The PDK used here is ASAP7 with modified .lib files: the timing, capacitance and power values were changed, while the .lef, .gds and wire RC files are unchanged. All results below are for the modified .lib, and differ from what the original PDK gives.

### config.mk
export PLATFORM = asap7
export DESIGN_NAME = uart_tx_fifo
export DESIGN_NICKNAME = d
export VERILOG_FILES = /design/src/rtl/uart_tx_fifo.sv
export SDC_FILE = /design/constraint.sdc
export NUM_CORES = 1
export LEC_CHECK = 0
export BC_NLDM_LIB_FILES = /design/modified/asap7sc7p5t_AO_RVT_FF_nldm_211120.lib /design/modified/asap7sc7p5t_INVBUF_RVT_FF_nldm_220122.lib /design/modified/asap7sc7p5t_OA_RVT_FF_nldm_211120.lib /design/modified/asap7sc7p5t_SIMPLE_RVT_FF_nldm_211120.lib /design/modified/asap7sc7p5t_SEQ_RVT_FF_nldm_220123.lib
export CORE_ASPECT_RATIO = 1.4
export CORE_MARGIN = 0.5
export CORE_UTILIZATION = 63
export CORNER = BC
export DETAILED_ROUTE_END_ITERATION = 16
export DONT_BUFFER_PORTS = 1
export PLACE_DENSITY = 0.92
export SLEW_MARGIN = 20
export SYNTH_ARGS = -nofsm -noshare
export SYNTH_HDL_FRONTEND = slang
export SYNTH_SLANG_ARGS = --single-unit
### constraint.sdc
# times in ps, capacitances in fF
create_clock -name clk -period 410 [get_ports clk]
set_clock_uncertainty 5 [all_clocks]
set_input_delay 20.5 -clock clk [delete_from_list [all_inputs] [get_ports clk]]
set_output_delay 20.5 -clock clk [all_outputs]
set_load 3 [all_outputs]
### src/rtl/uart_tx_fifo.sv
// UART transmitter fed by a word-wide FIFO; each word is sent as WORD_BYTES
// back-to-back 8N1 frames, with byte order selected by LSB_FIRST.
module uart_tx_fifo #(
    parameter int unsigned PERIOD     = 868,
    parameter int unsigned DEPTH_LOG2 = 4,
    parameter int unsigned WORD_BYTES = 1,
    parameter int unsigned LSB_FIRST  = 1
) (
    input  logic                    clk,
    input  logic                    rst,
    input  logic [8*WORD_BYTES-1:0] in,
    input  logic                    valid,
    output logic                    ready,
    output logic                    out,
    output logic [DEPTH_LOG2:0]     count,
    output logic                    busy,
    output logic                    overflow
);

    localparam int unsigned DEPTH = 2**DEPTH_LOG2;
    localparam int unsigned WW    = 8*WORD_BYTES;
    localparam int unsigned TW    = (PERIOD > 1) ? $clog2(PERIOD) : 1;
    localparam int unsigned BW    = (WORD_BYTES > 1) ? $clog2(WORD_BYTES) : 1;
    localparam logic [DEPTH_LOG2:0] FULL      = (DEPTH_LOG2+1)'(DEPTH);
    localparam logic [TW-1:0]       T_LAST    = TW'(PERIOD-1);
    localparam logic [BW-1:0]       BYTE_LAST = BW'(WORD_BYTES-1);

    typedef enum logic [1:0] {IDLE, START, DATA, STOP} state_t;

    state_t                  state;
    logic [WW-1:0]           mem [DEPTH];
    logic [DEPTH_LOG2-1:0]   wr_ptr;
    logic [DEPTH_LOG2-1:0]   rd_ptr;
    logic [TW-1:0]           timer;
    logic [2:0]              bit_idx;
    logic [BW-1:0]           byte_idx;
    logic [WW-1:0]           word_reg;
    logic [7:0]              cur_byte;
    logic                    push;
    logic                    pop;
    logic                    bit_end;
    logic                    word_end;

    // Full blocks a push even when a pop happens on the same edge.
    assign ready    = (count != FULL);
    assign push     = valid && ready;
    assign bit_end  = (timer == T_LAST);
    assign word_end = (state == STOP) && bit_end && (byte_idx == BYTE_LAST);
    assign pop      = (count != '0) && ((state == IDLE) || word_end);
    assign busy     = (state != IDLE) || (count != '0);

    // Byte currently on the wire, chosen by byte_idx and the configured order.
    always_comb begin
        cur_byte = '0;
        for (int i = 0; i < int'(WORD_BYTES); i++) begin
            if (byte_idx == BW'(i)) begin
                if (LSB_FIRST != 0)
                    cur_byte = word_reg[i*8 +: 8];
                else
                    cur_byte = word_reg[(int'(WORD_BYTES)-1-i)*8 +: 8];
            end
        end
    end

    always_ff @(posedge clk) begin
        if (push)
            mem[wr_ptr] <= in;
    end

    always_ff @(posedge clk or posedge rst) begin
        if (rst) begin
            wr_ptr   <= '0;
            rd_ptr   <= '0;
            count    <= '0;
            overflow <= 1'b0;
        end else begin
            if (push)
                wr_ptr <= wr_ptr + 1'b1;
            if (pop)
                rd_ptr <= rd_ptr + 1'b1;
            case ({push, pop})
                2'b10:   count <= count + 1'b1;
                2'b01:   count <= count - 1'b1;
                default: count <= count;
            endcase
            if (valid && !ready)
                overflow <= 1'b1;
        end
    end

    // Serializer; out is set to the level of the state being entered.
    always_ff @(posedge clk or posedge rst) begin
        if (rst) begin
            state    <= IDLE;
            out      <= 1'b1;
            timer    <= '0;
            bit_idx  <= '0;
            byte_idx <= '0;
            word_reg <= '0;
        end else begin
            case (state)
                IDLE: begin
                    out   <= 1'b1;
                    timer <= '0;
                    if (pop) begin
                        word_reg <= mem[rd_ptr];
                        byte_idx <= '0;
                        state    <= START;
                        out      <= 1'b0;
                    end
                end
                START: begin
                    timer <= bit_end ? '0 : timer + 1'b1;
                    if (bit_end) begin
                        state   <= DATA;
                        bit_idx <= '0;
                        out     <= cur_byte[0];
                    end
                end
                DATA: begin
                    timer <= bit_end ? '0 : timer + 1'b1;
                    if (bit_end) begin
                        if (bit_idx == 3'd7) begin
                            state   <= STOP;
                            bit_idx <= '0;
                            out     <= 1'b1;
                        end else begin
                            bit_idx <= bit_idx + 1'b1;
                            out     <= cur_byte[bit_idx + 3'd1];
                        end
                    end
                end
                STOP: begin
                    timer <= bit_end ? '0 : timer + 1'b1;
                    if (bit_end) begin
                        if (byte_idx != BYTE_LAST) begin
                            byte_idx <= byte_idx + 1'b1;
                            state    <= START;
                            out      <= 1'b0;
                        end else begin
                            byte_idx <= '0;
                            if (pop) begin
                                word_reg <= mem[rd_ptr];
                                state    <= START;
                                out      <= 1'b0;
                            end else begin
                                state <= IDLE;
                                out   <= 1'b1;
                            end
                        end
                    end
                end
                default: begin
                    state <= IDLE;
                    out   <= 1'b1;
                end
            endcase
        end
    end

endmodule

### asap7_excerpts/config.mk
# Some lines of asap7/config.mk
# The design's config.mk overrides what is set with ?=.
export DONT_USE_CELLS          = *x1p*_ASAP7* *xp*_ASAP7*
export DONT_USE_CELLS          += SDF* ICG*
export PLACE_DENSITY ?= 0.60
export MIN_ROUTING_LAYER       ?= M2
export MIN_CLK_ROUTING_LAYER   ?= M4
export MAX_ROUTING_LAYER       ?= M7
### asap7_excerpts/tech.lef
# Some lines of asap7/lef/asap7_tech_1x_201209.lef
LAYER M1
  TYPE ROUTING ;
  DIRECTION VERTICAL ;
  PITCH 0.036 ;
  WIDTH 0.018 ;
END M1
LAYER M2
  TYPE ROUTING ;
  DIRECTION HORIZONTAL ;
  WIDTH 0.018 ;
  PITCH 0.045 0.036 ;
END M2
LAYER M3
  TYPE ROUTING ;
  DIRECTION VERTICAL ;
  PITCH 0.036 ;
  WIDTH 0.018 ;
END M3
LAYER M4
  TYPE ROUTING ;
  DIRECTION HORIZONTAL ;
  PITCH 0.048 ;
  WIDTH 0.024 ;
END M4
LAYER M5
  TYPE ROUTING ;
  DIRECTION VERTICAL ;
  PITCH 0.048 ;
  WIDTH 0.024 ;
END M5
LAYER M6
  TYPE ROUTING ;
  DIRECTION HORIZONTAL ;
  PITCH 0.064 ;
  WIDTH 0.032 ;
END M6
LAYER M7
  TYPE ROUTING ;
  DIRECTION VERTICAL ;
  PITCH 0.064 ;
  WIDTH 0.032 ;
  TYPE ROUTING ;
  DIRECTION VERTICAL ;
END M7
# Some lines of asap7/lef/asap7sc7p5t_28_R_1x_220121a.lef
SITE asap7sc7p5t
  CLASS CORE ;
  SIZE 0.054 BY 0.270 ;
END asap7sc7p5t
### asap7_excerpts/setRC.tcl
# Some lines of asap7/setRC.tcl
# kohm/um and fF/um, for estimates until the routed wires are extracted.
set_layer_rc -layer M2 -resistance 4.62311E-02 -capacitance 1.84542E-01
set_layer_rc -layer M3 -resistance 3.63251E-02 -capacitance 1.53955E-01
set_layer_rc -layer M4 -resistance 2.03083E-02 -capacitance 1.89434E-01
set_layer_rc -layer M5 -resistance 1.93005E-02 -capacitance 1.71593E-01
set_layer_rc -layer M6 -resistance 1.18619E-02 -capacitance 1.76146E-01
set_layer_rc -layer M7 -resistance 1.25311E-02 -capacitance 1.47030E-01
set_wire_rc -signal -resistance 3.23151E-02 -capacitance 1.73323E-01
set_wire_rc -clock -resistance 5.13971E-02 -capacitance 1.44549E-01
### asap7_excerpts/modified/cells.lib
/* modified .lib (not the original values) */
/* An excerpt, not the whole library; the values are the modified ones that the flow read. It holds,
   for a selection of cell families, the type with the most instances after synthesis (run 1). It
   also covers part of the worst setup path after layout (run 1). Some of that path's arcs have
   their delay table, with only the index points near the path's slews and loads. Of an arc's
   conditions, only those that set its delay on the path are kept. The other tables are samples, cut
   to their first index points. All files have the units and conditions of the first. Other cells,
   attributes and tables are omitted. */
/* /design/modified/asap7sc7p5t_AO_RVT_FF_nldm_211120.lib (modified) */
library (asap7sc7p5t_AO_RVT_FF_nldm_211120) {
  delay_model : table_lookup;
  capacitive_load_unit (1,ff);
  leakage_power_unit : "1pW";
  time_unit : "1ps";
  voltage_unit : "1V";
  input_threshold_pct_fall : 50;
  input_threshold_pct_rise : 50;
  nom_voltage : 0.77;
  output_threshold_pct_fall : 50;
  output_threshold_pct_rise : 50;
  slew_lower_threshold_pct_fall : 10;
  slew_lower_threshold_pct_rise : 10;
  slew_upper_threshold_pct_fall : 90;
  slew_upper_threshold_pct_rise : 90;
  lu_table_template (delay_template_7x7_x1) {
    variable_1 : input_net_transition;
    variable_2 : total_output_net_capacitance;
  }
  power_lut_template (power_template_7x7_x1) {
    variable_1 : input_transition_time;
    variable_2 : total_output_net_capacitance;
  }
  cell (AO21x1_ASAP7_75t_R) {
    area : 0.08748;
    leakage_power () {
      value : 72.9934;
    }
    pin (Y) {
      direction : output;
      function : "(A1 * A2) + (B)";
      timing () {
        related_pin : "A1";
        timing_sense : positive_unate;
        timing_type : combinational;
        cell_rise (delay_template_7x7_x1) {
          index_1 ("5, 10");
          index_2 ("0.72, 1.44");
          values ( \
            "19.3196, 22.8837", \
            "20.6953, 24.2651" \
          );
        }
      }
      internal_power () {
        related_pin : "B";
        when : "(!A1 * !A2)";
        rise_power (power_template_7x7_x1) {
          index_1 ("5, 10, 20");
          index_2 ("0.72, 1.44");
          values ( \
            "0.19681, 0.206068", \
            "0.18736, 0.194978", \
            "0.181826, 0.188733" \
          );
        }
      }
    }
    pin (A1) {
      direction : input;
      capacitance : 0.632408;
      rise_capacitance : 0.632408;
      fall_capacitance : 0.623829;
    }
    pin (A2) {
      direction : input;
      capacitance : 0.646856;
      rise_capacitance : 0.646856;
      fall_capacitance : 0.646681;
    }
    pin (B) {
      direction : input;
      capacitance : 0.647152;
      rise_capacitance : 0.639354;
      fall_capacitance : 0.647152;
    }
  }
}
/* /design/modified/asap7sc7p5t_INVBUF_RVT_FF_nldm_220122.lib (modified) */
library (asap7sc7p5t_INVBUF_RVT_FF_nldm_211120) {
  lu_table_template (delay_template_7x7_x1) {
    variable_1 : input_net_transition;
    variable_2 : total_output_net_capacitance;
  }
  cell (BUFx2_ASAP7_75t_R) {
    area : 0.0729;
    leakage_power () {
      value : 104.374;
    }
    pin (Y) {
      direction : output;
      function : "A";
      timing () {
        related_pin : "A";
        timing_sense : positive_unate;
        timing_type : combinational;
        cell_rise (delay_template_7x7_x1) {
          index_1 ("5, 10, 20");
          index_2 ("1.44, 2.88, 5.76");
          values ( \
            "12.1913, 14.3885, 18.2846", \
            "13.6562, 15.8478, 19.7462", \
            "16.2523, 18.4302, 22.3187" \
          );
        }
      }
    }
    pin (A) {
      direction : input;
      capacitance : 0.715532;
      rise_capacitance : 0.715532;
      fall_capacitance : 0.715115;
    }
  }
  cell (INVx1_ASAP7_75t_R) {
    area : 0.04374;
    leakage_power () {
      value : 49.2505;
    }
    pin (Y) {
      direction : output;
      function : "!A";
      timing () {
        related_pin : "A";
        timing_sense : negative_unate;
        timing_type : combinational;
        cell_rise (delay_template_7x7_x1) {
          index_1 ("20, 40");
          index_2 ("0.72, 1.44, 2.88");
          values ( \
            "7.73084, 10.2836, 14.3061", \
            "10.3085, 13.6937, 19.0822" \
          );
        }
      }
    }
    pin (A) {
      direction : input;
      capacitance : 0.717902;
      rise_capacitance : 0.717862;
      fall_capacitance : 0.717902;
    }
  }
}
/* /design/modified/asap7sc7p5t_OA_RVT_FF_nldm_211120.lib (modified) */
library (asap7sc7p5t_OA_RVT_FF_nldm_211120) {
  lu_table_template (delay_template_7x7_x1) {
    variable_1 : input_net_transition;
    variable_2 : total_output_net_capacitance;
  }
  cell (OA211x2_ASAP7_75t_R) {
    area : 0.11664;
    leakage_power () {
      value : 160.41;
    }
    pin (Y) {
      direction : output;
      function : "(A1 * B * C) + (A2 * B * C)";
    }
    pin (A1) {
      direction : input;
      capacitance : 0.600694;
      rise_capacitance : 0.595669;
      fall_capacitance : 0.600694;
    }
    pin (A2) {
      direction : input;
      capacitance : 0.633165;
      rise_capacitance : 0.632774;
      fall_capacitance : 0.633165;
    }
    pin (B) {
      direction : input;
      capacitance : 0.485089;
      rise_capacitance : 0.485089;
      fall_capacitance : 0.477623;
    }
    pin (C) {
      direction : input;
      capacitance : 0.49646;
      rise_capacitance : 0.49646;
      fall_capacitance : 0.487448;
    }
  }
  cell (OA21x2_ASAP7_75t_R) {
    area : 0.10206;
    pin (Y) {
      direction : output;
      function : "(A1 * B) + (A2 * B)";
      timing () {
        related_pin : "A2";
        timing_sense : positive_unate;
        timing_type : combinational;
        cell_rise (delay_template_7x7_x1) {
          index_1 ("20, 40");
          index_2 ("1.44, 2.88");
          values ( \
            "29.1714, 32.9953", \
            "34.8034, 38.7271" \
          );
        }
      }
    }
    pin (A1) {
      direction : input;
      capacitance : 0.686376;
      rise_capacitance : 0.677233;
      fall_capacitance : 0.686376;
    }
    pin (A2) {
      direction : input;
      capacitance : 0.719824;
      rise_capacitance : 0.719824;
      fall_capacitance : 0.719747;
    }
    pin (B) {
      direction : input;
      capacitance : 0.706316;
      rise_capacitance : 0.706316;
      fall_capacitance : 0.69847;
    }
  }
}
/* /design/modified/asap7sc7p5t_SIMPLE_RVT_FF_nldm_211120.lib (modified) */
library (asap7sc7p5t_SIMPLE_RVT_FF_nldm_250407) {
  lu_table_template (delay_template_7x7) {
    variable_1 : input_net_transition;
    variable_2 : total_output_net_capacitance;
  }
  power_lut_template (power_template_7x7) {
    variable_1 : input_transition_time;
    variable_2 : total_output_net_capacitance;
  }
  cell (AND2x2_ASAP7_75t_R) {
    area : 0.08748;
    cell_leakage_power : 65.8004;
    leakage_power () {
      value : 65.8004;
    }
    pin (Y) {
      direction : output;
      function : "(A * B)";
    }
    pin (A) {
      direction : input;
      capacitance : 0.588148;
      rise_capacitance : 0.588148;
      fall_capacitance : 0.576405;
    }
    pin (B) {
      direction : input;
      capacitance : 0.600091;
      rise_capacitance : 0.599185;
      fall_capacitance : 0.600091;
    }
  }
  cell (AND5x2_ASAP7_75t_R) {
    area : 0.2916;
    pin (Y) {
      direction : output;
      function : "(A * B * C * D * E)";
      timing () {
        related_pin : "C";
        timing_sense : positive_unate;
        timing_type : combinational;
        cell_rise (delay_template_7x7) {
          index_1 ("20, 40, 80");
          index_2 ("5.76, 11.52");
          values ( \
            "32.6957, 40.6799", \
            "35.1858, 43.2524", \
            "38.6535, 46.8732" \
          );
        }
      }
    }
    pin (A) {
      direction : input;
      capacitance : 1.1301;
      rise_capacitance : 1.12661;
      fall_capacitance : 1.1301;
    }
    pin (B) {
      direction : input;
      capacitance : 1.08014;
      rise_capacitance : 1.08014;
      fall_capacitance : 1.04789;
    }
    pin (C) {
      direction : input;
      capacitance : 1.11321;
      rise_capacitance : 1.11321;
      fall_capacitance : 1.08067;
    }
    pin (D) {
      direction : input;
      capacitance : 1.07857;
      rise_capacitance : 1.07857;
      fall_capacitance : 1.04234;
    }
    pin (E) {
      direction : input;
      capacitance : 1.06638;
      rise_capacitance : 1.06638;
      fall_capacitance : 1.03011;
    }
  }
  cell (FAx1_ASAP7_75t_R) {
    area : 0.20412;
    cell_leakage_power : 106.164;
    leakage_power () {
      value : 106.164;
    }
    pin (CON) {
      direction : output;
      function : "(!A * !B) + (!A * !CI) + (!B * !CI)";
      timing () {
        related_pin : "CI";
        timing_sense : negative_unate;
        timing_type : combinational;
        when : "(A * !B)";
        cell_fall (delay_template_7x7) {
          index_1 ("5, 10, 20, 40");
          index_2 ("0.72, 1.44, 2.88, 5.76, 11.52");
          values ( \
            "12.5277, 15.9935, 22.7758, 36.1785, 62.8565", \
            "14.18, 17.6728, 24.4872, 37.9179, 64.6161", \
            "17.4935, 21.0967, 27.9297, 41.4053, 68.1524", \
            "21.9528, 26.7026, 34.734, 48.4274, 75.1809" \
          );
        }
      }
    }
    pin (SN) {
      direction : output;
      function : "(A * B * !CI) + (A * !B * CI) + (!A * B * CI) + (!A * !B * !CI)";
    }
    pin (A) {
      direction : input;
      capacitance : 2.3702;
      rise_capacitance : 2.3702;
      fall_capacitance : 2.36802;
    }
    pin (B) {
      direction : input;
      capacitance : 2.6007;
      rise_capacitance : 2.5969;
      fall_capacitance : 2.6007;
    }
    pin (CI) {
      direction : input;
      capacitance : 1.9155;
      rise_capacitance : 1.91289;
      fall_capacitance : 1.9155;
    }
  }
  cell (NAND2x1_ASAP7_75t_R) {
    area : 0.08748;
    cell_leakage_power : 59.1485;
    leakage_power () {
      value : 59.1485;
    }
    pin (Y) {
      direction : output;
      function : "(!A) + (!B)";
      timing () {
        related_pin : "A";
        timing_sense : negative_unate;
        timing_type : combinational;
        cell_rise (delay_template_7x7) {
          index_1 ("5, 10, 20");
          index_2 ("0.72, 1.44, 2.88");
          values ( \
            "10.4692, 13.1722, 18.4266", \
            "12.6819, 15.4011, 20.6912", \
            "16.5973, 19.8327, 25.3314" \
          );
        }
      }
    }
    pin (A) {
      direction : input;
      capacitance : 1.5861;
      rise_capacitance : 1.5861;
      fall_capacitance : 1.53661;
    }
    pin (B) {
      direction : input;
      capacitance : 1.58841;
      rise_capacitance : 1.58604;
      fall_capacitance : 1.58841;
    }
  }
  cell (NOR2x1_ASAP7_75t_R) {
    area : 0.08748;
    cell_leakage_power : 34.8634;
    leakage_power () {
      value : 34.8634;
    }
    pin (Y) {
      direction : output;
      function : "(!A * !B)";
      timing () {
        related_pin : "A";
        timing_sense : negative_unate;
        timing_type : combinational;
        cell_rise (delay_template_7x7) {
          index_1 ("20, 40, 80, 160");
          index_2 ("0.72, 1.44, 2.88");
          values ( \
            "13.1729, 16.3707, 22.0478", \
            "16.0762, 20.0109, 26.8029", \
            "19.4543, 24.7172, 33.3525", \
            "23.2493, 30.3613, 41.8706" \
          );
        }
      }
      internal_power () {
        related_pin : "B";
        rise_power (power_template_7x7) {
          index_1 ("5, 10, 20");
          index_2 ("0.72, 1.44");
          values ( \
            "0.763438, 0.781081", \
            "0.743822, 0.758453", \
            "0.740356, 0.747779" \
          );
        }
      }
    }
    pin (A) {
      direction : input;
      capacitance : 1.37269;
      rise_capacitance : 1.32647;
      fall_capacitance : 1.37269;
    }
    pin (B) {
      direction : input;
      capacitance : 1.39128;
      rise_capacitance : 1.39128;
      fall_capacitance : 1.38881;
    }
  }
  cell (OR2x2_ASAP7_75t_R) {
    area : 0.08748;
    cell_leakage_power : 163.402;
    leakage_power () {
      value : 163.402;
    }
    pin (Y) {
      direction : output;
      function : "(A) + (B)";
    }
    pin (A) {
      direction : input;
      capacitance : 0.72339;
      rise_capacitance : 0.707504;
      fall_capacitance : 0.72339;
    }
    pin (B) {
      direction : input;
      capacitance : 0.720773;
      rise_capacitance : 0.720773;
      fall_capacitance : 0.720053;
    }
  }
  cell (OR5x1_ASAP7_75t_R) {
    area : 0.11664;
    pin (Y) {
      direction : output;
      function : "(A) + (B) + (C) + (D) + (E)";
      timing () {
        related_pin : "B";
        timing_sense : positive_unate;
        timing_type : combinational;
        cell_fall (delay_template_7x7) {
          index_1 ("40, 80, 160");
          index_2 ("0.72, 1.44");
          values ( \
            "35.3926, 38.6734", \
            "41.7599, 45.0978", \
            "52.0486, 55.553" \
          );
        }
      }
    }
    pin (A) {
      direction : input;
      capacitance : 0.714848;
      rise_capacitance : 0.714848;
      fall_capacitance : 0.712449;
    }
    pin (B) {
      direction : input;
      capacitance : 0.658322;
      rise_capacitance : 0.643966;
      fall_capacitance : 0.658322;
    }
    pin (C) {
      direction : input;
      capacitance : 0.655797;
      rise_capacitance : 0.640744;
      fall_capacitance : 0.655797;
    }
    pin (D) {
      direction : input;
      capacitance : 0.656309;
      rise_capacitance : 0.640086;
      fall_capacitance : 0.656309;
    }
    pin (E) {
      direction : input;
      capacitance : 0.707678;
      rise_capacitance : 0.690422;
      fall_capacitance : 0.707678;
    }
  }
  cell (TIEHIx1_ASAP7_75t_R) {
    area : 0.04374;
    cell_leakage_power : 1.27132;
    leakage_power () {
      value : 1.27132;
    }
    pin (H) {
      direction : output;
      function : "1";
    }
  }
  cell (XNOR2x1_ASAP7_75t_R) {
    area : 0.17496;
    pin (Y) {
      direction : output;
      function : "(A * B) + (!A * !B)";
      timing () {
        related_pin : "B";
        timing_sense : positive_unate;
        timing_type : combinational;
        when : "A";
        cell_fall (delay_template_7x7) {
          index_1 ("20, 40");
          index_2 ("0.72, 1.44");
          values ( \
            "26.8636, 29.5329", \
            "33.4155, 36.1674" \
          );
        }
      }
    }
    pin (A) {
      direction : input;
      capacitance : 2.18559;
      rise_capacitance : 2.12755;
      fall_capacitance : 2.18559;
    }
    pin (B) {
      direction : input;
      capacitance : 2.20901;
      rise_capacitance : 2.19043;
      fall_capacitance : 2.20901;
    }
  }
  cell (XNOR2x2_ASAP7_75t_R) {
    area : 0.16038;
    cell_leakage_power : 106.512;
    leakage_power () {
      value : 106.512;
    }
    pin (Y) {
      direction : output;
      function : "(A * B) + (!A * !B)";
    }
    pin (A) {
      direction : input;
      capacitance : 1.40691;
      rise_capacitance : 1.39858;
      fall_capacitance : 1.40691;
    }
    pin (B) {
      direction : input;
      capacitance : 1.31864;
      rise_capacitance : 1.31864;
      fall_capacitance : 1.19368;
    }
  }
}
/* /design/modified/asap7sc7p5t_SEQ_RVT_FF_nldm_220123.lib (modified) */
library (asap7sc7p5t_SEQ_RVT_FF_nldm_220123) {
  lu_table_template (delay_template_7x7) {
    variable_1 : input_net_transition;
    variable_2 : total_output_net_capacitance;
  }
  power_lut_template (passive_power_template_7x1) {
    variable_1 : input_transition_time;
  }
  cell (DFFASRHQNx1_ASAP7_75t_R) {
    area : 0.37908;
    pin (QN) {
      direction : output;
      function : "IQN";
      timing () {
        related_pin : "CLK";
        timing_sense : non_unate;
        timing_type : rising_edge;
        cell_fall (delay_template_7x7) {
          index_1 ("5, 10, 20, 40");
          index_2 ("5.76, 11.52");
          values ( \
            "62.5928, 79.8375", \
            "64.2966, 81.5407", \
            "67.4103, 84.6514", \
            "72.0117, 89.2633" \
          );
        }
      }
    }
    pin (CLK) {
      direction : input;
      capacitance : 0.623908;
      rise_capacitance : 0.623908;
      fall_capacitance : 0.623668;
    }
    pin (D) {
      direction : input;
      capacitance : 0.773052;
      rise_capacitance : 0.773052;
      fall_capacitance : 0.769434;
    }
    pin (RESETN) {
      direction : input;
      capacitance : 0.995607;
      rise_capacitance : 0.995607;
      fall_capacitance : 0.992376;
    }
    pin (SETN) {
      direction : input;
      capacitance : 1.44393;
      rise_capacitance : 1.44102;
      fall_capacitance : 1.44393;
    }
    ff (IQN,IQNN) {
      clear : "!SETN";
      clocked_on : "CLK";
      next_state : "!D";
      preset : "!RESETN";
    }
  }
  cell (DFFHQNx1_ASAP7_75t_R) {
    area : 0.2916;
    leakage_power () {
      value : 135.628;
    }
    pin (QN) {
      direction : output;
      function : "IQN";
    }
    pin (CLK) {
      direction : input;
      capacitance : 0.647292;
      rise_capacitance : 0.641637;
      fall_capacitance : 0.647292;
      internal_power () {
        when : "(!D * !QN)";
        fall_power (passive_power_template_7x1) {
          index_1 ("5, 10");
          values ( \
            "0.773734, 0.767489" \
          );
        }
      }
    }
    pin (D) {
      direction : input;
      capacitance : 0.770474;
      rise_capacitance : 0.770474;
      fall_capacitance : 0.767877;
    }
    ff (IQN,IQNN) {
      clocked_on : "CLK";
      next_state : "!D";
    }
  }
}
The following results are with the modified .lib, not the original.
The excerpt's cells in the synthesized netlist (run 1)
Cells by type: AO21x1 (count 179, area of all instances 15.659 um^2); NOR2x1 (count 141, area of all instances 12.335 um^2); DFFHQNx1 (count 128, area of all instances 37.325 um^2); AND2x2 (count 67, area of all instances 5.861 um^2); DFFASRHQNx1 (count 38, area of all instances 14.405 um^2); BUFx2 (count 35, area of all instances 2.552 um^2); INVx1 (count 22, area of all instances 0.962 um^2); OR2x2 (count 17, area of all instances 1.487 um^2); NAND2x1 (count 16, area of all instances 1.400 um^2); OA211x2 (count 13, area of all instances 1.516 um^2); AND5x2 (count 9, area of all instances 2.624 um^2); XNOR2x2 (count 5, area of all instances 0.802 um^2); XNOR2x1 (count 4, area of all instances 0.700 um^2); OA21x2 (count 3, area of all instances 0.306 um^2); FAx1 (count 2, area of all instances 0.408 um^2); OR5x1 (count 2, area of all instances 0.233 um^2); TIEHIx1 (count 1, area of all instances 0.044 um^2); other types (26) (count 168, area of all instances 20.587 um^2); total (count 850, area of all instances 119.206 um^2).

Worst setup path after layout (run 1), arc by arc
With extracted wires. A load is pins plus wire; the timer also models wire resistance, so a delay can differ from the table's value at that load.

Path type: register -> register. Clock arrival at the launching flip-flop: 65.9 ps.

Arc by arc: DFFASRHQNx1 (arc CLK -> QN, transitions rise -> fall, wire delay to the input 0.0 ps, input slew 15.1 ps, output load 6.60 fF, arc delay 68.2 ps, arrival at the output 134.1 ps); NOR2x1 (arc A -> Y, transitions fall -> rise, wire delay to the input 0.2 ps, input slew 50.9 ps, output load 2.31 fF, arc delay 25.6 ps, arrival at the output 159.9 ps); AND5x2 (arc C -> Y, transitions rise -> rise, wire delay to the input 0.3 ps, input slew 35.3 ps, output load 5.62 fF, arc delay 33.9 ps, arrival at the output 194.2 ps); OA21x2 (arc A2 -> Y, transitions rise -> rise, wire delay to the input 1.2 ps, input slew 22.8 ps, output load 1.77 fF, arc delay 30.8 ps, arrival at the output 226.1 ps); AND2x2 (arc A -> Y, transitions rise -> rise, wire delay to the input 0.1 ps, input slew 15.0 ps, output load 5.07 fF, arc delay 19.3 ps, arrival at the output 245.5 ps); FAx1 (arc CI -> CON, transitions rise -> fall, wire delay to the input 0.6 ps, input slew 17.7 ps, output load 1.68 fF, arc delay 21.4 ps, arrival at the output 267.6 ps); INVx1 (arc A -> Y, transitions fall -> rise, wire delay to the input 0.1 ps, input slew 36.6 ps, output load 2.74 fF, arc delay 17.7 ps, arrival at the output 285.4 ps); FAx1 (arc CI -> CON, transitions rise -> fall, wire delay to the input 0.2 ps, input slew 22.4 ps, output load 4.39 fF, arc delay 35.6 ps, arrival at the output 321.2 ps); OR5x1 (arc B -> Y, transitions fall -> fall, wire delay to the input 0.1 ps, input slew 61.2 ps, output load 0.67 fF, arc delay 38.5 ps, arrival at the output 359.9 ps); OA211x2 (arc B -> Y, transitions fall -> fall, wire delay to the input 0.1 ps, input slew 11.9 ps, output load 2.31 fF, arc delay 44.5 ps, arrival at the output 404.4 ps); XNOR2x1 (arc B -> Y, transitions fall -> fall, wire delay to the input 0.2 ps, input slew 20.3 ps, output load 0.93 fF, arc delay 27.7 ps, arrival at the output 432.3 ps).

Arrival: 432.4 ps. Data required time: 464.7 ps. Setup slack: 32.4 ps.

The following results are with the modified .lib, not the original.
==> impl_metrics.json, run 1 <==
{
  "synth.top_cells.by_count": "179 x AO21x1, 141 x NOR2x1, 128 x DFFHQNx1",
  "syn_area_per_cell_um2": 0.140,
  "fillers": 790,
  "cts_buffer_depth": 2,
  "rows": 60,
  "start_kind": "flip-flop",
  "setup_viol": 0,
  "fp.dieW_um": 12.6,
  "viasPerCell": 7.44,
  "synthSimpleGateAreaFrac_pct": 25.7,
  "synthArstFlopShare_pct": 22.9,
  "slew_viol_final": 0,
  "drive_gt1_share_pct": 26.9,
  "synthAdderAreaFrac_pct": 0.342,
  "h-tree-depth": 4,
  "largest_register_ff_count": 128,
  "first_global_vias": 7188,
  "powerDensity_nw_per_um2": 25600,
  "hold_viol": 0,
  "p_int_mw": 2.29,
  "initial_core_util_pct": 63.7,
  "hold_class": "in2reg",
  "max_freq_mhz": 2650,
  "grt.overflow.total": 0,
  "outcome": "complete, no violations",
  "dp_cells": 955,
  "combPwrFrac_pct": 35.0,
  "holdPathStages": 3,
  "yosys-top-cells-area": "DFFHQNx1 31%, AO21x1 13%, DFFASRHQNx1 12%",
  "syn_inst": 850,
  "coreArea_um2": 187,
  "hp-start": "in[5]",
  "clock_latency_ps": 69,
  "gp_congestion": 0.539,
  "relSlewSlack_pct": 43.2,
  "synth_seq_cells": 166,
  "wirelength_mm": 2.18,
  "clkTransAtPathRegs_ps": 17,
  "crit_required_ps": 465,
  "drt_first_pass_iters": 4,
  "dieArea_um2": 218,
  "post-route-drc-count": 0,
  "cts_tree": "done",
  "io_pins": 20,
  "yosys.cell_count.top_type": "AO21x1",
  "synth-xor-area-share_pct": 1.80,
  "die_h_um": 17.3,
  "crit_type": "reg2reg",
  "grt_max_degree": 41,
  "drt_iter0_markers": 191,
  "switching_share_pct": 31.1,
  "final_antenna_net_count": 0,
  "synth-compound-area-share_pct": 22.6,
  "reg2reg_to": "count[3]$_DFFE_PP0P_",
  "maxCapViolCount": 0,
  "path_max_fanout": 6,
  "cts_buffers": 17,
  "p_leak_nw": 69.8,
  "finalSetupTns_ps": 0,
  "yosysTopAreaCell": "DFFHQNx1",
  "min_to": "mem[12][5]$_DFFE_PP_",
  "grt_pass1_wl_mm": 3.52,
  "switching_power_mw": 1.03,
  "synth_comb_area_leader": "simple AND/OR/NAND/NOR gates",
  "clkSinkCount": 166,
  "synth_cell_type_count": 43,
  "syn_area_um2": 119,
  "worstMarginPinSlew_ps": 182,
  "seq_area_frac_synth_pct": 43.4,
  "pwr-share-seq_pct": 42.0,
  "vdd_drop_max_mv": 8.01,
  "place_hpwl_mm": 1.37,
  "r2r_setup_slack_ps": 32,
  "synth_flop_cell": "DFFHQNx1",
  "final_cells": 1021,
  "r2r_start": "timer[0]$_DFF_PP0_",
  "via_count": 7597,
  "area_growth_pct": 8.62,
  "end_kind": "flip-flop",
  "grtUsageTotal_pct": 12.5,
  "synth_top_area_share_pct": 31.3,
  "antenna_cells": 0,
  "arrival_ps": 432,
  "p_clk_share_pct": 23.0,
  "wire_per_inst_um": 2.13,
  "synth_warnings": 1,
  "r2r_cells": 10,
  "finalWorstPathRequiredPeriod_ps": 378,
  "nNetsFinal": 901,
  "crit_start": "timer[0]$_DFF_PP0_",
  "rsz0062_at_grt": "false",
  "port_buffers": 0,
  "fin_crit_sh_pct": 92.1,
  "clockRootBuffer": "BUFx4"
}
==> routing by layer <==
layer  up-vias  GRT usage, %  routed length [um]
M6           0             0                   0
M1        2925             -                   -
M2        4159          26.2                 715
M7           -             0                   0
M4          49          2.45                 191
M3         464          29.0                1220
M5           0          2.82                  45
==> cell families after synthesis <==
kind of cell / count (synthesis)
compound gates: 264
xor+xnor: 13
fa+ha+maj: 2
buf+inv: 90
flops: 166
other cells: 1
simple gates: 314
==> metrics by stage <==
step	power (mW)	hold WS [ps]	setup WS (ps)	util, %	cell area, um2
global route	3.39	1.13	28.1	69.2	129
CTS	3.31	0.933	36.6	69.2	129
finish	3.32	1.53	32.4	69.2	129
global placement	2.49	21.6	51.4	63.7	119
detailed placement	2.51	22.7	40.0	63.7	119
floorplan	2.49	20.2	41.6	-	121
==> power groups by stage <==
stage | registers, mW | clock network (mW) | logic, mW
finish | 1.39 | 0.765 | 1.16
CTS | 1.39 | 0.764 | 1.15
detailed placement | 1.41 | 0 | 1.10
floorplan | 1.36 | 0 | 1.12
global placement | 1.40 | 0 | 1.08
global route | 1.41 | 0.785 | 1.20
==> timing repair <==
item | CTS | global route
gates resized for setup | 0 | 0
endpoints found under the hold margin | 149 | 0
setup buffers | 0 | 0
hold buffers | 34 | 0
==> layout by cell type, fill, tap and decap left out, types with 9 or more instances in the layout <==
cell type and instances:
DFFASRHQNx1 38, BUFx3 14, OR2x2 17, INVx1 22, AOI22x1 12, BUFx10 16, NOR2x1 141, AND2x2 67
AO22x1 10, OA211x2 13, OR3x1 12, DFFHQNx1 128, BUFx2 34, AO21x1 179, TIEHIx1 38, AND3x1 17
AND5x2 9, AO21x2 22, AND4x1 12, NAND2x1 16
==> how the worst max path moves through the flow <==
stage	slack, ps	endpoint	cells past startpoint
2_1_floorplan	42	count[3]$_DFFE_PP0P_	11
3_3_place_gp	51	count[3]$_DFFE_PP0P_	10
3_5_place_dp	40	count[3]$_DFFE_PP0P_	10
4_1_cts	37	count[3]$_DFFE_PP0P_	10
5_1_grt	28	count[3]$_DFFE_PP0P_	10
6_report	32	count[3]$_DFFE_PP0P_	10
==> worst max-delay path, stage by stage (launching register included) <==
cell and delay (ps):
DFFASRHQNx1 68, NOR2x1 26, AND5x2 34, OA21x2 31, AND2x2 19, FAx1 21, INVx1 18, FAx1 36
OR5x1 39, OA211x2 44, XNOR2x1 28
==> layout make-up <==
cell class	count	area [um2]	share of cell area, %
inverters	24	1.09	0.844
clock inverters	15	4.37	3.38
clock buffers	17	3.37	2.60
repair buffers	48	3.70	2.86
multi-input cells	593	60.1	46.4
well taps	120	3.50	2.70
flip-flops and latches	166	51.7	40.0
tie cells	38	1.66	1.28
Power figures use the tool's default switching activity.
==> run 2, diff against run 1 <==
--- a/config.mk
+++ b/config.mk
@@ -8,11 +8,11 @@
 export BC_NLDM_LIB_FILES = /design/modified/asap7sc7p5t_AO_RVT_FF_nldm_211120.lib /design/modified/asap7sc7p5t_INVBUF_RVT_FF_nldm_220122.lib /design/modified/asap7sc7p5t_OA_RVT_FF_nldm_211120.lib /design/modified/asap7sc7p5t_SIMPLE_RVT_FF_nldm_211120.lib /design/modified/asap7sc7p5t_SEQ_RVT_FF_nldm_220123.lib
 export CORE_ASPECT_RATIO = 1.4
 export CORE_MARGIN = 0.5
-export CORE_UTILIZATION = 63
+export CORE_UTILIZATION = 55
 export CORNER = BC
 export DETAILED_ROUTE_END_ITERATION = 16
 export DONT_BUFFER_PORTS = 1
-export PLACE_DENSITY = 0.92
+export PLACE_DENSITY = 0.84
 export SLEW_MARGIN = 20
 export SYNTH_ARGS = -nofsm -noshare
 export SYNTH_HDL_FRONTEND = slang
The following results are with the modified .lib, not the original.
==> run 2 against run 1 <==
Against the previous run:
- sequential power about the same
- critical path depth is the same
- first-iteration DRC count increased by 13%
- sequential share of layout area rose by 0.57 points
- via count decreased by 3.2%
- global-route usage decreased by 2.1 points
- non-clock buffer count fell by 1
- hold slack improved by 2.2 ps
- flip-flop and latch count unchanged
- cell area is 1.4% lower
- register-to-register slack better by 3 ps
==> impl_metrics.json, run 2 (same netlist as run 1, synthesis figures left out) <==
{
  "port_buffers": 0,
  "r2r_start": "timer[0]$_DFF_PP0_",
  "hold_class": "in2reg",
  "largest_register_ff_count": 128,
  "crit_required_ps": 460,
  "wire_per_inst_um": 2.00,
  "fin_crit_sh_pct": 91.3,
  "antenna_cells": 0,
  "finalSetupTns_ps": 0,
  "first_global_vias": 6683,
  "slew_viol_final": 0,
  "relSlewSlack_pct": 45.5,
  "outcome": "complete, no violations",
  "worst_path_max_delay_cell": "DFFASRHQNx1",
  "grt.overflow.total": 0,
  "end_kind": "flip-flop",
  "layout_common_cells": "179 x AO21x1, 141 x NOR2x1, 128 x DFFHQNx1",
  "drive_gt1_share_pct": 26.8,
  "path_delay_family": "simple AND/OR/NAND/NOR gates",
  "hp-start": "in[5]",
  "cts_tree": "done",
  "fp.dieW_um": 13.4,
  "grt_max_degree": 68,
  "path_max_fanout": 6,
  "max_freq_mhz": 2670,
  "wirelength_mm": 2.05,
  "rsz0062_at_grt": "false",
  "gp_congestion": 0.544,
  "cpMostUsedCell": "FAx1",
  "worstMarginPinSlew_ps": 174,
  "final_util_pct": 59.7,
  "initial_core_util_pct": 55.8,
  "crit_type": "reg2reg",
  "maxCapViolCount": 0,
  "grt_pass1_wl_mm": 3.30,
  "critPathBufInv": 1,
  "nNetsFinal": 900,
  "clkTransAtPathRegs_ps": 15,
  "final_common_cell": "AO21x1",
  "powerDensity_nw_per_um2": 26000,
  "drt_iter0_markers": 215,
  "drt_first_pass_iters": 4,
  "clockRootBuffer": "BUFx4",
  "die_h_um": 18.4,
  "grtUsageTotal_pct": 10.5,
  "dieArea_um2": 248,
  "rows": 64,
  "cts_buffer_depth": 2,
  "h-tree-depth": 4,
  "max_stage_delay_ps": 68,
  "io_pins": 20,
  "hold_viol": 0,
  "post-route-drc-count": 0,
  "post_cts_resize_count": 0,
  "viasPerCell": 7.16,
  "crit_start": "timer[0]$_DFF_PP0_",
  "setup_viol": 0,
  "p_leak_nw": 69.6,
  "place_hpwl_mm": 1.35,
  "coreArea_um2": 214,
  "arrival_ps": 424,
  "start_kind": "flip-flop",
  "fillers": 1050,
  "via_count": 7356,
  "final_antenna_net_count": 0,
  "clkSinkCount": 166,
  "area_growth_pct": 7.08,
  "path_cells": "NOR2x1, AND5x2, OA21x2, AND2x2, FAx1, INVx1, FAx1, OR5x1, OA211x2, XNOR2x1",
  "clock_latency_ps": 67,
  "finalWorstPathRequiredPeriod_ps": 374,
  "cts_buffers": 17,
  "vdd_drop_max_mv": 7.95
}
-- run 2: cell count changes in the layout (fill, tap and decap cells not counted), sizes merged --
cell and delta:
CKINVDC -11, BUF +5, INV +5
-- run 2: final cells by class --
type | count | area (um2) | area share [%]
Multi-Input combinational cell | 593 | 60.1 | 47.0
Sequential cell | 166 | 51.7 | 40.5
Clock buffer | 23 | 4.56 | 3.58
Timing Repair Buffer | 47 | 3.73 | 2.92
Tap cell | 128 | 3.73 | 2.92
Tie cell | 38 | 1.66 | 1.30
Inverter | 24 | 1.09 | 0.857
Clock inverter | 9 | 1.08 | 0.845
-- run 2: where the power goes --
part           total, mW  switching [mW]  internal [mW]
combinational       1.15           0.413          0.734
sequential          1.39           0.249           1.14
clock              0.786           0.291          0.495
total               3.32           0.954           2.37
-- run 2: final timing paths --
| check | end | slack, ps | cells after the start |
|---|---|---|---|
| max | count[3]$_DFFE_PP0P_ | 36 | 10 |
| min | mem[5][5]$_DFFE_PP_ | 4 | 3 |
| max reg2reg | count[3]$_DFFE_PP0P_ | 36 | 10 |
| min reg2reg | out$_DFFE_PP1P_ | 43 | 1 |
| max in group asynchronous | word_reg[1]$_DFFE_PP0P_ | 350 | 7 |
| min in group asynchronous | timer[3]$_DFF_PP0_ | 11 | 7 |
-- run 2: repair_timing --
item	in CTS	in global routing
hold endpoints to repair	154	0
hold buffers	34	0
setup endpoints to repair	0	0
setup buffers	0	0
-- run 2: routing by layer --
layer  wire length, um  part of all wire, %  vias to the layer above  global-route usage (%)
M7                   0                    0                        -                       0
M3                1110                   54                      350                    22.5
M1                   -                    -                     2924                       -
M5                  35                  1.7                        0                    2.70
M2                 748                   36                     4047                    23.6
M4                 153                  7.5                       35                    2.04
M6                   0                    0                        0                       0
-- run 2: tightest hold or removal path: stages --
cell and delay (ps):
BUFx2 10, BUFx2 23, AO21x1 33
-- run 2: stage by stage --
stage               hold WS (ps)  instance area [um2]  worst slack, ps  total power [mW]  instances
finish                      3.76                  128             35.8              3.32       1028
global placement            23.1                  120             50.8              2.49        962
CTS                         3.33                  128             38.7              3.32       1028
floorplan                   20.2                  121             41.6              2.49        887
detailed placement          23.5                  120             45.0              2.50        962
global route                2.83                  128             25.8              3.40       1028
==> run 3, diff against run 2 <==
--- a/config.mk
+++ b/config.mk
@@ -10,9 +10,10 @@
 export CORE_MARGIN = 0.5
 export CORE_UTILIZATION = 55
 export CORNER = BC
+export CTS_CLUSTER_DIAMETER = 8
 export DETAILED_ROUTE_END_ITERATION = 16
 export DONT_BUFFER_PORTS = 1
-export PLACE_DENSITY = 0.84
+export PLACE_DENSITY_LB_ADDON = 0.12
 export SLEW_MARGIN = 20
 export SYNTH_ARGS = -nofsm -noshare
 export SYNTH_HDL_FRONTEND = slang
The following results are with the modified .lib, not the original.
==> run 3 against run 2 <==
Against the previous run:
- the run now ends with hold timing unresolved
- combinational power hardly changed
- sequential power hardly changed
- total power fell by 0.53%
- hold slack got worse by 11 ps
- flip-flop and latch count is the same
- critical path type unchanged
- critical path depth did not move
==> impl_metrics.json, run 3 (same netlist as run 1, synthesis figures left out) <==
{
  "outcome": "finished, violations left",
  "failed_checks": "hold timing",
  "fin_crit_sh_pct": 91.2,
  "r2r_setup_slack_ps": 36,
  "start_kind": "flip-flop",
  "switching_share_pct": 28.3,
  "powerDensity_nw_per_um2": 26000,
  "initial_core_util_pct": 55.8,
  "cts_buffers": 17,
  "vdd_drop_max_mv": 6.57,
  "postCtsSetupRepairBufs": 0,
  "finalWorstPathRequiredPeriod_ps": 374,
  "nNetsFinal": 896,
  "combPwrFrac_pct": 34.6,
  "port_buffers": 0,
  "post-route-drc-count": 0,
  "maxCapViolCount": 0,
  "rsz0062_at_grt": "false",
  "arrival_ps": 424,
  "fillers": 1109,
  "clockRootBuffer": "BUFx4",
  "grtUsageTotal_pct": 10.7,
  "fin_ws_ps": 36.2,
  "grt_max_degree": 68,
  "wire_per_inst_um": 2.06,
  "drt_first_pass_iters": 4,
  "drt_iter0_markers": 149,
  "cts_tree": "done",
  "p_int_mw": 2.37,
  "antenna_cells": 0,
  "fin_area_um2": 127,
  "largest_register_ff_count": 128,
  "whs_ps": -7.14,
  "cts_buffer_depth": 2,
  "final_util_pct": 59.4,
  "relSlewSlack_pct": 44.6,
  "clkSinkCount": 166,
  "dp_slack_ps": 41.2,
  "end_kind": "flip-flop",
  "final_antenna_net_count": 0,
  "area_growth_pct": 6.47,
  "drive_gt1_share_pct": 26.5,
  "dieArea_um2": 248,
  "fp.dieW_um": 13.4,
  "io_pins": 20,
  "clkTransAtPathRegs_ps": 13,
  "wirelength_mm": 2.11,
  "grt.overflow.total": 0,
  "p_clk_share_pct": 23.4,
  "clock_latency_ps": 67,
  "final_common_cell": "AO21x1",
  "place_hpwl_mm": 1.40,
  "regArea_um2": 51.7,
  "first_global_vias": 6818,
  "pwr-share-seq_pct": 42.0,
  "p_leak_nw": 68.9,
  "coreArea_um2": 214,
  "switching_power_mw": 0.936,
  "max_freq_mhz": 2680,
  "layout_common_cells": "179 x AO21x1, 141 x NOR2x1, 128 x DFFHQNx1",
  "worstMarginPinSlew_ps": 177,
  "die_h_um": 18.4,
  "h-tree-depth": 4,
  "via_count": 7352,
  "crit_type": "reg2reg",
  "rows": 64,
  "gp_congestion": 0.600,
  "slew_viol_final": 0,
  "crit_required_ps": 460,
  "finalSetupTns_ps": 0,
  "viasPerCell": 7.18,
  "post_dp_cell_area_um2": 119,
  "multi_input_area_um2": 60.1,
  "setup_viol": 0,
  "path_max_fanout": 6,
  "hold_viol": 3,
  "grt_pass1_wl_mm": 3.36,
  "hold_class": "in2async"
}
run 3: critical path: stages, from the launching register on:
cell and delay (ps):
DFFASRHQNx1 67, NOR2x1 24, AND5x2 33, OA21x2 31
AND2x2 19, FAx1 20, INVx1 17, FAx1 34
OR5x1 38, OA211x2 45, XNOR2x1 28
run 3: timing repair:
item,CTS,global route
gates resized for setup,0,0
setup endpoints to repair,0,0
hold buffers,29,2
endpoints found under the hold margin,132,38
run 3: cell type report:
cell class | instances | area share [%]
multi-input cells | 593 | 47.3
flip-flops and latches | 166 | 40.8
clock buffers | 23 | 3.64
well taps | 128 | 2.94
repair buffers | 43 | 2.65
tie cells | 38 | 1.31
inverters | 24 | 0.873
clock inverters | 9 | 0.505
run 3: power by group through the flow:
stage                     logic, mW  registers (mW)  clock network (mW)
after global routing           1.19            1.40               0.799
after CTS                      1.14            1.39               0.780
final                          1.14            1.39               0.774
after global placement         1.09            1.40                   0
after floorplan                1.12            1.36                   0
after detailed placement       1.10            1.41                   0
run 3: worst paths after layout:
kind	to	start	depth (start not counted)
setup reg to reg	count[3]$_DFFE_PP0P_	timer[0]$_DFF_PP0_	10
setup / recovery	count[3]$_DFFE_PP0P_	timer[0]$_DFF_PP0_	10
max in group asynchronous	out$_DFFE_PP1P_	rst	4
hold reg to reg	out$_DFFE_PP1P_	out$_DFFE_PP1P_	1
min in group clk	overflow$_DFFE_PP0P_	valid	6
hold / removal	overflow$_DFFE_PP0P_	rst	4
run 3: routing by layer:
metal | GRT usage (%) | vias up | routed length [um]
M1 | - | 2916 | -
M6 | 0 | 0 | 0
M7 | 0 | - | 0
M4 | 2.35 | 27 | 130
M3 | 22.7 | 277 | 1110
M2 | 24.3 | 4132 | 836
M5 | 2.63 | 0 | 30
run 3: per-stage QoR:
step | power, mW | hold WS [ps] | cells
floorplan | 2.49 | 20.2 | 887
global placement | 2.49 | 22.1 | 961
detailed placement | 2.50 | 22.4 | 961
CTS | 3.31 | 1.18 | 1022
global route | 3.39 | 1.00 | 1024
finish | 3.31 | -7.14 | 1024
